### src/rtl/riscv_pkg.sv
// Shared RISC-V front-end definitions: width/vector defaults, next-PC source
// encoding and the PC unit's sequencing states.
package riscv_pkg;

    localparam int          XLEN_DEF     = 32;
    localparam logic [31:0] RESET_PC_DEF = 32'h0000_0000;
    localparam logic [31:0] TRAP_VEC_DEF = 32'h0000_0100;

    typedef enum logic [2:0] {
        SEL_TRAP,
        SEL_JALR,
        SEL_JAL,
        SEL_BR,
        SEL_SEQ,
        SEL_HOLD
    } pc_sel_e;

    typedef enum logic {
        ST_BOOT,
        ST_RUN
    } state_e;

endpackage

### src/rtl/pc_target_sel.sv
// Next-PC source priority (trap > stall > jalr > jal > branch > seq), target adders
// and alignment check; purely combinational, misaligned control targets divert to TRAP_VEC.
module pc_target_sel
    import riscv_pkg::*;
#(
    parameter int              XLEN     = XLEN_DEF,
    parameter logic [XLEN-1:0] TRAP_VEC = XLEN'(TRAP_VEC_DEF),
    parameter int              IALIGN   = 4
) (
    input  logic [XLEN-1:0] pc,
    input  logic            stall,
    input  logic            trap,
    input  logic            jalr,
    input  logic            jal,
    input  logic            branch_taken,
    input  logic [XLEN-1:0] imm,
    input  logic [XLEN-1:0] rs1,
    output pc_sel_e         sel,
    output logic [XLEN-1:0] target,
    output logic [XLEN-1:0] next_pc,
    output logic            misalign
);

    localparam logic [XLEN-1:0] ALIGN_MASK = XLEN'(IALIGN - 1);

    logic [XLEN-1:0] jalr_sum;
    logic [XLEN-1:0] jalr_tgt;
    logic [XLEN-1:0] rel_tgt;
    logic [XLEN-1:0] seq_tgt;

    assign jalr_sum = rs1 + imm;
    assign jalr_tgt = jalr_sum & ~XLEN'(1);
    assign rel_tgt  = pc + imm;
    assign seq_tgt  = pc + XLEN'(4);

    // trap outranks stall so a held pipeline can still be redirected
    always_comb begin
        sel = SEL_SEQ;
        if (trap)              sel = SEL_TRAP;
        else if (stall)        sel = SEL_HOLD;
        else if (jalr)         sel = SEL_JALR;
        else if (jal)          sel = SEL_JAL;
        else if (branch_taken) sel = SEL_BR;
    end

    always_comb begin
        target = seq_tgt;
        case (sel)
            SEL_TRAP: target = TRAP_VEC;
            SEL_HOLD: target = pc;
            SEL_JALR: target = jalr_tgt;
            SEL_JAL:  target = rel_tgt;
            SEL_BR:   target = rel_tgt;
            default:  target = seq_tgt;
        endcase
    end

    assign misalign = ((sel == SEL_JALR) || (sel == SEL_JAL) || (sel == SEL_BR))
                      && ((target & ALIGN_MASK) != '0);
    assign next_pc  = misalign ? TRAP_VEC : target;

endmodule

### src/rtl/pc_next_unit.sv
// Program counter register with boot sequencing, misaligned-target fault capture
// and an advance counter; redirects appear on PC one cycle after being sampled.
module pc_next_unit
    import riscv_pkg::*;
#(
    parameter int              XLEN     = XLEN_DEF,
    parameter logic [XLEN-1:0] RESET_PC = XLEN'(RESET_PC_DEF),
    parameter logic [XLEN-1:0] TRAP_VEC = XLEN'(TRAP_VEC_DEF),
    parameter int              IALIGN   = 4,
    parameter int              CNT_W    = 32
) (
    input  logic             clk,
    input  logic             rst,
    input  logic             stall,
    input  logic             trap,
    input  logic             Jalr,
    input  logic             Jal,
    input  logic             branch_taken,
    input  logic [XLEN-1:0]  imm,
    input  logic [XLEN-1:0]  RS1,
    output logic [XLEN-1:0]  PC,
    output logic [XLEN-1:0]  pc_plus4,
    output logic             fetch_valid,
    output logic             misalign,
    output logic [XLEN-1:0]  bad_target,
    output logic [CNT_W-1:0] instret
);

    state_e          state;
    state_e          state_nxt;
    logic            run;
    pc_sel_e         sel;
    logic [XLEN-1:0] target;
    logic [XLEN-1:0] next_pc;
    logic            tgt_misalign;

    logic [XLEN-1:0]  pc_q;
    logic [XLEN-1:0]  bad_q;
    logic             mis_q;
    logic [CNT_W-1:0] cnt_q;

    pc_target_sel #(
        .XLEN     (XLEN),
        .TRAP_VEC (TRAP_VEC),
        .IALIGN   (IALIGN)
    ) u_sel (
        .pc           (pc_q),
        .stall        (stall),
        .trap         (trap),
        .jalr         (Jalr),
        .jal          (Jal),
        .branch_taken (branch_taken),
        .imm          (imm),
        .rs1          (RS1),
        .sel          (sel),
        .target       (target),
        .next_pc      (next_pc),
        .misalign     (tgt_misalign)
    );

    always_ff @(posedge clk) begin
        if (rst) state <= ST_BOOT;
        else     state <= state_nxt;
    end

    always_comb begin
        state_nxt = ST_RUN;
        run       = 1'b0;
        case (state)
            ST_BOOT: state_nxt = ST_RUN;
            ST_RUN: begin
                state_nxt = ST_RUN;
                run       = 1'b1;
            end
            default: state_nxt = ST_BOOT;
        endcase
    end

    // BOOT ignores every redirect input, so all updates are gated by run
    always_ff @(posedge clk) begin
        if (rst) begin
            pc_q  <= RESET_PC;
            mis_q <= 1'b0;
            bad_q <= '0;
            cnt_q <= '0;
        end else begin
            mis_q <= run && tgt_misalign;
            if (run) begin
                pc_q <= next_pc;
                if (tgt_misalign)     bad_q <= target;
                if (sel != SEL_HOLD)  cnt_q <= cnt_q + 1'b1;
            end
        end
    end

    assign PC          = pc_q;
    assign pc_plus4    = pc_q + XLEN'(4);
    assign fetch_valid = run;
    assign misalign    = mis_q;
    assign bad_target  = bad_q;
    assign instret     = cnt_q;

endmodule

### config.mk
export PLATFORM = asap7
export DESIGN_NAME = pc_next_unit
export DESIGN_NICKNAME = d
export VERILOG_FILES = /design/src/rtl/riscv_pkg.sv /design/src/rtl/pc_target_sel.sv /design/src/rtl/pc_next_unit.sv
export SDC_FILE = /design/constraint.sdc
export NUM_CORES = 1
export LEC_CHECK = 0
export ABC_AREA = 1
export BUFFER_PORTS_ARGS = -buffer_cell BUFx2_ASAP7_75t_R
export CAP_MARGIN = 20
export CORE_MARGIN = 1
export CORE_UTILIZATION = 35
export CORNER = WC
export DETAILED_ROUTE_END_ITERATION = 16
export PLACE_DENSITY_LB_ADDON = 0.1
export REMOVE_ABC_BUFFERS = 1
export SLEW_MARGIN = 10
export SYNTH_ARGS = -nofsm -noshare
export SYNTH_HDL_FRONTEND = slang
export SYNTH_SLANG_ARGS = --single-unit
### constraint.sdc
# times in ps, capacitances in fF
create_clock -name clk -period 1210 [get_ports clk]
set_input_delay 60.5 -clock clk [delete_from_list [all_inputs] [get_ports clk]]
set_output_delay 60.5 -clock clk [all_outputs]
set_load 0.5 [all_outputs]
### asap7_excerpts/config.mk
# Excerpt of asap7/config.mk
# The design's config.mk overrides what is set with ?=.
export DONT_USE_CELLS          = *x1p*_ASAP7* *xp*_ASAP7*
export DONT_USE_CELLS          += SDF* ICG*
export MIN_ROUTING_LAYER       ?= M2
export MIN_CLK_ROUTING_LAYER   ?= M4
export MAX_ROUTING_LAYER       ?= M7
### asap7_excerpts/tech.lef
# Excerpt of asap7/lef/asap7_tech_1x_201209.lef
LAYER M2
  TYPE ROUTING ;
  DIRECTION HORIZONTAL ;
  WIDTH 0.018 ;
  PITCH 0.045 0.036 ;
END M2
LAYER M3
  TYPE ROUTING ;
  DIRECTION VERTICAL ;
  PITCH 0.036 ;
  WIDTH 0.018 ;
END M3
LAYER M4
  TYPE ROUTING ;
  DIRECTION HORIZONTAL ;
  PITCH 0.048 ;
  WIDTH 0.024 ;
END M4
LAYER M5
  TYPE ROUTING ;
  DIRECTION VERTICAL ;
  PITCH 0.048 ;
  WIDTH 0.024 ;
END M5
LAYER M6
  TYPE ROUTING ;
  DIRECTION HORIZONTAL ;
  PITCH 0.064 ;
  WIDTH 0.032 ;
END M6
LAYER M7
  TYPE ROUTING ;
  DIRECTION VERTICAL ;
  PITCH 0.064 ;
  WIDTH 0.032 ;
  TYPE ROUTING ;
  DIRECTION VERTICAL ;
END M7
# Excerpt of asap7/lef/asap7sc7p5t_28_R_1x_220121a.lef
SITE asap7sc7p5t
  CLASS CORE ;
  SIZE 0.054 BY 0.270 ;
END asap7sc7p5t
### asap7_excerpts/setRC.tcl
# Excerpt of asap7/setRC.tcl
# Resistance in kohm and capacitance in fF, per um of wire. Final timing uses extracted values instead.
set_layer_rc -layer M2 -resistance 4.62311E-02 -capacitance 1.84542E-01
set_layer_rc -layer M3 -resistance 3.63251E-02 -capacitance 1.53955E-01
set_layer_rc -layer M4 -resistance 2.03083E-02 -capacitance 1.89434E-01
set_layer_rc -layer M5 -resistance 1.93005E-02 -capacitance 1.71593E-01
set_layer_rc -layer M6 -resistance 1.18619E-02 -capacitance 1.76146E-01
set_layer_rc -layer M7 -resistance 1.25311E-02 -capacitance 1.47030E-01
set_wire_rc -signal -resistance 3.23151E-02 -capacitance 1.73323E-01
set_wire_rc -clock -resistance 5.13971E-02 -capacitance 1.44549E-01
### asap7_excerpts/cells.lib
/* An excerpt, not the whole library; the values are those that the flow read. Cells: for some kinds
   of gate, the type with the most total area after synthesis. Some cells of the worst setup path
   after synthesis are included. Some of that path's arcs have their delay table, in full. Further
   tables are examples, with their first few index points only. All files have the units and
   conditions of the first. Everything else is left out. */
/* asap7/lib/NLDM/asap7sc7p5t_AO_RVT_SS_nldm_211120.lib.gz */
library (asap7sc7p5t_AO_RVT_SS_nldm_211120) {
  delay_model : table_lookup;
  capacitive_load_unit (1,ff);
  leakage_power_unit : "1pW";
  time_unit : "1ps";
  voltage_unit : "1V";
  nom_temperature : 100;
  nom_voltage : 0.63;
  operating_conditions (PVT_0P63V_100C) {
    process : 1;
    temperature : 100;
    voltage : 0.63;
  }
  lu_table_template (delay_template_7x7_x1) {
    variable_1 : input_net_transition;
    variable_2 : total_output_net_capacitance;
  }
  cell (AOI21x1_ASAP7_75t_R) {
    area : 0.11664;
    leakage_power () {
      value : 1808.77;
    }
    pin (Y) {
      direction : output;
      function : "(!A1 * !B) + (!A2 * !B)";
      timing () {
        related_pin : "A2";
        timing_sense : negative_unate;
        timing_type : combinational;
        cell_rise (delay_template_7x7_x1) {
          index_1 ("5, 10, 20, 40, 80, 160, 320");
          index_2 ("0.36, 0.72, 1.44, 2.88, 5.76, 11.52, 23.04");
          values ( \
            "12.5109, 14.838, 19.4455, 28.5967, 46.8341, 83.2848, 156.095", \
            "13.9075, 16.2542, 20.8773, 30.0598, 48.3105, 84.7338, 157.555", \
            "16.424, 18.8221, 23.4439, 32.6812, 50.951, 87.3792, 160.26", \
            "19.9613, 22.8421, 28.1972, 37.7186, 55.9967, 92.5412, 165.263", \
            "24.6821, 28.2825, 34.9589, 46.445, 66.3129, 102.806, 175.137", \
            "30.551, 35.4307, 43.721, 58.2718, 82.5245, 122.307, 196.061", \
            "38.846, 44.9548, 55.9164, 74.4732, 104.993, 154.73, 236.706" \
          );
        }
      }
    }
    pin (A1) {
      direction : input;
      capacitance : 1.02945;
      rise_capacitance : 1.02081;
      fall_capacitance : 1.02945;
    }
    pin (A2) {
      direction : input;
      capacitance : 0.885352;
      rise_capacitance : 0.885352;
      fall_capacitance : 0.883103;
    }
    pin (B) {
      direction : input;
      capacitance : 1.06635;
      rise_capacitance : 1.06635;
      fall_capacitance : 1.06424;
    }
  }
}
/* asap7/lib/NLDM/asap7sc7p5t_OA_RVT_SS_nldm_211120.lib.gz */
library (asap7sc7p5t_OA_RVT_SS_nldm_211120) {
  lu_table_template (delay_template_7x7_x1) {
    variable_1 : input_net_transition;
    variable_2 : total_output_net_capacitance;
  }
  cell (OAI21x1_ASAP7_75t_R) {
    area : 0.11664;
    pin (Y) {
      direction : output;
      function : "(!A1 * !A2) + (!B)";
      timing () {
        related_pin : "A2";
        timing_sense : negative_unate;
        timing_type : combinational;
        cell_rise (delay_template_7x7_x1) {
          index_1 ("5, 10, 20, 40, 80, 160, 320");
          index_2 ("0.72, 1.44, 2.88, 5.76, 11.52, 23.04, 46.08");
          values ( \
            "15.0176, 19.6374, 28.8024, 47.0691, 83.5024, 156.346, 302.021", \
            "16.3733, 20.9956, 30.1969, 48.4706, 84.9119, 157.78, 303.42", \
            "18.913, 23.5581, 32.7193, 51.0865, 87.5827, 160.341, 305.983", \
            "23.016, 28.2691, 37.8724, 56.1437, 92.663, 165.4, 311.097", \
            "28.5238, 35.1494, 46.5346, 66.335, 102.907, 175.657, 321.127", \
            "35.9965, 44.2445, 58.6975, 82.664, 122.738, 195.824, 341.827", \
            "45.8572, 56.72, 75.1071, 105.351, 154.094, 237.068, 381.341" \
          );
        }
      }
    }
    pin (A1) {
      direction : input;
      capacitance : 1.02824;
      rise_capacitance : 1.02824;
      fall_capacitance : 1.01848;
    }
    pin (A2) {
      direction : input;
      capacitance : 0.874367;
      rise_capacitance : 0.874367;
      fall_capacitance : 0.872499;
    }
    pin (B) {
      direction : input;
      capacitance : 1.16756;
      rise_capacitance : 1.16664;
      fall_capacitance : 1.16756;
    }
  }
}
/* asap7/lib/NLDM/asap7sc7p5t_SEQ_RVT_SS_nldm_220123.lib */
library (asap7sc7p5t_SEQ_RVT_SS_nldm_220123) {
  power_lut_template (passive_power_template_7x1) {
    variable_1 : input_transition_time;
  }
  cell (DFFHQNx1_ASAP7_75t_R) {
    area : 0.2916;
    leakage_power () {
      value : 3148.24;
    }
    pin (QN) {
      direction : output;
      function : "IQN";
    }
    pin (CLK) {
      direction : input;
      capacitance : 0.446638;
      rise_capacitance : 0.446567;
      fall_capacitance : 0.446638;
      internal_power () {
        when : "(!D * !QN)";
        fall_power (passive_power_template_7x1) {
          index_1 ("5, 10, 20");
          values ( \
            "0.451302, 0.449199, 0.445102" \
          );
        }
      }
    }
    pin (D) {
      direction : input;
      capacitance : 0.524726;
      rise_capacitance : 0.524726;
      fall_capacitance : 0.518657;
    }
    ff (IQN,IQNN) {
      clocked_on : "CLK";
      next_state : "!D";
    }
  }
}
/* asap7/lib/NLDM/asap7sc7p5t_SIMPLE_RVT_SS_nldm_211120.lib.gz */
library (asap7sc7p5t_SIMPLE_RVT_SS_nldm_211120) {
  cell (NOR2x1_ASAP7_75t_R) {
    area : 0.08748;
    leakage_power () {
      value : 1352.53;
    }
    pin (Y) {
      direction : output;
      function : "(!A * !B)";
    }
    pin (A) {
      direction : input;
      capacitance : 0.940205;
      rise_capacitance : 0.913092;
      fall_capacitance : 0.940205;
    }
    pin (B) {
      direction : input;
      capacitance : 0.955654;
      rise_capacitance : 0.955654;
      fall_capacitance : 0.953931;
    }
  }
}
Use of the excerpt's cells after synthesis
cells by type
  cell type         number  total area (um2)
  DFFHQNx1          98      28.577
  AOI21x1           218     25.428
  NOR2x1            206     18.021
  OAI21x1           144     16.796
  other types (38)  962     87.640
  all cells         1628    176.462

Cell delays on the worst setup path before layout
No wires, ideal clock.

start of the path
  path type = register to register
  clock arrival at the launching flip-flop = 0.0 ps

arc by arc
  cell type  pins       transitions   slew at the input (ps)  fanout  load capacitance (fF)  arc delay (ps)  arrival at the output (ps)
  DFFHQNx1   CLK -> QN  rise -> rise  0.0                     2       1.61                   76.2            76.2
  INVx1      A -> Y     rise -> fall  41.4                    5       3.39                   34.8            111.0
  NAND2x1    B -> Y     fall -> rise  41.2                    2       1.50                   30.1            141.1
  INVx1      A -> Y     rise -> fall  34.0                    2       1.91                   24.2            165.4
  FAx1       CI -> CON  fall -> rise  26.7                    3       2.39                   55.9            221.3
  NOR2x1     A -> Y     rise -> fall  102.0                   1       0.87                   37.6            258.8
  OAI21x1    A2 -> Y    fall -> rise  36.5                    4       3.49                   40.8            299.7
  OAI21x1    A2 -> Y    rise -> fall  62.7                    3       2.69                   33.5            333.1
  AOI21x1    A1 -> Y    fall -> rise  40.0                    3       2.31                   33.1            366.3
  INVx1      A -> Y     rise -> fall  46.7                    1       0.88                   20.4            386.7
  AOI21x1    A2 -> Y    fall -> rise  20.8                    1       0.86                   19.9            406.5
  XNOR2x2    B -> Y     rise -> fall  28.4                    1       0.87                   56.0            462.6
  OAI21x1    A2 -> Y    fall -> rise  16.1                    2       1.83                   25.0            487.6
  NOR2x1     B -> Y     rise -> fall  43.1                    1       0.88                   22.4            510.0
  AOI21x1    A2 -> Y    fall -> rise  25.1                    1       0.52                   18.5            528.5

at the end point
  data arrival time = 528.5 ps
  required time = 1180.0 ps
  slack = 651.5 ps

==> flow_metrics.env <==
export IMPL_synth_warning_count=1
export IMPL_share_of_the_synthesized_area_in_the_top_cell_type_pct=16.2
export IMPL_synth_simple_area_share_pct=31.5
export IMPL_nNetsFinal=1858
export IMPL_critPathKind="flop to output pin"
export IMPL_synthFlopType="DFFHQNx1_ASAP7_75t_R"
export IMPL_area_growth_from_synthesis_to_final_layout_pct=10.5
export IMPL_crit_path_cell_trace="NOR2x2 > NAND3x2 > NOR3x2 > NAND3x2 > NOR2x2 > NAND2x2 > INVx1 > AO21x1 > NAND2x1 > BUFx2"
export IMPL_die_w_um=24.5
export IMPL_crit_start_category="flop"
export IMPL_post_cts_setup_buffer_count=0
export IMPL_synth_seq_area_share_pct=16.2
export IMPL_wire_length_the_detailed_router_placed_on_m2_um=2320
export IMPL_effective_utilization_at_floorplan_pct=35.6
export IMPL_die_y_um=24.5
export IMPL_postLayoutCellArea_um2=195
export IMPL_max_freq_mhz=1370
export IMPL_numClockSinks=98
export IMPL_hold_class="input pin to flop"
export IMPL_dpl_cell_count=1938
export IMPL_synth_most_common_cell="INVx1_ASAP7_75t_R"
export IMPL_post_synth_most_frequent_cells="221 x INVx1_ASAP7_75t_R, 218 x AOI21x1_ASAP7_75t_R, 206 x NOR2x1_ASAP7_75t_R"
export IMPL_synth_area_um2=176
export IMPL_max_slew_vio_count=0
export IMPL_cts_root_buffer="BUFx8_ASAP7_75t_R"
export IMPL_synth_compound_area_share_pct=32.9
export IMPL_avgSynthCellArea_um2=0.108
export IMPL_place_gp_congestion=0.586
export IMPL_report_final_setup_viol=0
export IMPL_synth_xor_area_share_pct=10.0
export IMPL_cp_top_family="simple AND/OR/NAND/NOR gates"
export IMPL_source_to_sink_clock_delay_at_the_later_pin_of_the_worst_skew_pair_ps=88
export IMPL_cts_htree_levels=3
export IMPL_standard_cell_area_after_detailed_placement_um2=191
export IMPL_layout_worst_path_cycle_share_pct=60.2
export IMPL_total_leakage_power_nw=2440
export IMPL_critical_path_max_stage_delay_ps=139
export IMPL_global_route_overflow_total=0
export IMPL_worst_clock_skew_ps=6.33
export IMPL_critPathRequiredTime_ps=1150
export IMPL_drt_initial_drc_count=120
export IMPL_synth_comb_area_leader="compound AO/OA/AOI/OAI gates"
export IMPL_antenna_violating_nets_post_route=0
export IMPL_post_synthesis_cell_type_with_the_largest_combined_area="DFFHQNx1_ASAP7_75t_R"
export IMPL_drt_wirelength_per_cell_um=2.70
export IMPL_postCtsHoldBufs=0
export IMPL_worst_path_buf_inv=2
export IMPL_ys_async_sr_fraction_pct=0
export IMPL_outcome="finished, final reports clean"
export IMPL_cpMaxStageDelayCell="DFFHQNx1_ASAP7_75t_R"
export IMPL_hpwl_after_detailed_placement_um=4480
export IMPL_drv_max_cap_violation_count=0
export IMPL_cts_buffers_inserted=9
export IMPL_post_synth_fa_ha_maj_area_fraction_pct=0.306
export IMPL_global_route_usage_total_pct=10.7
export IMPL_final_hold_viol_count=0
export IMPL_path_clk_slew_ps=32
export IMPL_post_cts_resized=0
export IMPL_row_count=82
export IMPL_rsz0062_at_grt="false"
export IMPL_placement_io_buffers=200
export IMPL_grt_pass1_vias=13000
export IMPL_core_um2=496
export IMPL_timing_final_crit_period_ps=729
export IMPL_vias=14400
export IMPL_antenna_cells_inserted=0
export IMPL_final_layout_size_suffix_gt1_share_pct=28.8
export IMPL_route_detailed_drc=0
export IMPL_dr_wl_m3_um=2470
export IMPL_totalNegativeSetupSlack_ps=0
export IMPL_synthDistinctLibCells=42
export IMPL_ir_drop_worst_case_vdd_mv=0.526
export IMPL_cts_buffer_depth=2
export IMPL_top_level_ports=201
export IMPL_synthTopCellsByArea="DFFHQNx1_ASAP7_75t_R 16%, AOI21x1_ASAP7_75t_R 14%, NOR2x1_ASAP7_75t_R 10%, NAND2x1_ASAP7_75t_R 9.9%, OAI21x1_ASAP7_75t_R 9.5%"
export IMPL_finalWirelength_um=5280
export IMPL_grt_pass1_wl_um=7680
export IMPL_max_slew_margin_pct=18.7
export IMPL_instances_no_fill=1954
export IMPL_viasPerCell=7.39
export IMPL_synthCells=1628
export IMPL_tritoncts="done"
export IMPL_synth_ff_latch_count=98
export IMPL_overall_die_area_um2=598
export IMPL_critPathArrivalTime_ps=668
export IMPL_worst_setup_path_end_kind="output pin"
export IMPL_timing_worst_slew_pin_value_ps=260
export IMPL_timing_critical_path_fanout_max=9
export IMPL_final_util_pct=39.3
export IMPL_power_density_cell_area_nw_per_um2=1200
export IMPL_grt_max_degree=43
export IMPL_m4RoutedLength_um=338
export IMPL_pre_antenna_drt_iters=4
-- path summary, 6_finish.rpt --
kind	from	to	slack, ps	cells after the start
min	rst	PC[26]	38	2
min reg2reg	instret[16]	instret[16]	79	1
max reg2reg	PC[0]	bad_target[19]	499	11
max	PC[2]	pc_plus4[28]	481	10
-- report_power, final --
group | leakage [nW] | switching (mW) | internal, mW
Sequential | 251 | 0.00198 | 0.0781
Clock | 52.5 | 0.0330 | 0.0296
Combinational | 2140 | 0.0550 | 0.0337
Total | 2440 | 0.0900 | 0.141
-- area by class of cell --
type,instances,area (um2)
clock buffers,10,2.01
clock inverters,6,1.71
fillers,2779,301
inverters,241,10.9
multi-input cells,1228,132
flip-flops and latches,98,28.6
well taps,164,4.78
repair buffers,207,15.2
-- flip-flops by register name, indices dropped and copies added, names as in the netlist --
register,flops
PC,32
bad_target,32
instret,32
misalign,1
state,1
-- worst reg2reg max path, stage by stage, from the launching register on --
cell and delay, ps:
DFFHQNx1_ASAP7_75t_R 90, INVx1_ASAP7_75t_R 39, NAND2x1_ASAP7_75t_R 35, INVx1_ASAP7_75t_R 28, FAx1_ASAP7_75t_R 103, OAI21x1_ASAP7_75t_R 27, AO21x1_ASAP7_75t_R 34, OA21x2_ASAP7_75t_R 41
AND2x4_ASAP7_75t_R 86, INVx3_ASAP7_75t_R 108, AO21x1_ASAP7_75t_R 76, AOI21x1_ASAP7_75t_R 20
-- stage by stage --
stage / worst slack, ps / power (mW) / hold slack, ps
3_5_place_dp: 405 / 0.174 / 79.1
4_1_cts: 465 / 0.235 / 33.4
6_report: 481 / 0.234 / 37.8
3_3_place_gp: 416 / 0.174 / 78.2
2_1_floorplan: 463 / 0.152 / 51.8
5_1_grt: 439 / 0.242 / 34.9
-- layer usage --
| metal | track usage (%) | vias to the layer above | share of wire (%) |
|---|---|---|---|
| M2 | 26.3 | 8168 | 44 |
| M3 | 21.1 | 611 | 47 |
| M4 | 2.34 | 119 | 6.4 |
| M6 | 0 | 0 | 0 |
| M7 | 0 | - | 0 |
| M5 | 2.19 | 0 | 2.8 |
| M1 | - | 5543 | - |
-- cells by family (layout without fill, tap and decap cells) --
family          after synthesis  count (layout)
compound gates              517             517
xor+xnor                    110             110
fa+ha+maj                     3               3
simple gates                598             598
flops                        98              98
buf+inv                     302             464
-- layout by cell type (no fill, tap or decap), drive strengths merged --
| cell | count |
|---|---|
| AOI22 | 12 |
| MAJ | 1 |
| OAI21 | 144 |
| XOR2 | 97 |
| INV | 242 |
| AO32 | 4 |
| NAND3 | 17 |
| OR3 | 7 |
| AO221 | 3 |
| AND3 | 51 |
| AO211 | 2 |
| AO21 | 83 |
| AND2 | 85 |
| BUF | 217 |
| OR2 | 7 |
| FA | 2 |
| NOR3 | 5 |
| AO22 | 2 |
| CKINVDC | 5 |
| AND5 | 2 |
| AOI211 | 2 |
| AOI21 | 218 |
| NAND2 | 204 |
| DFFHQN | 98 |
| NOR2 | 212 |
| OR4 | 1 |
| XNOR2 | 13 |
| OA21 | 47 |
| AND4 | 7 |
No activity file was read; power rests on OpenSTA's default activity.
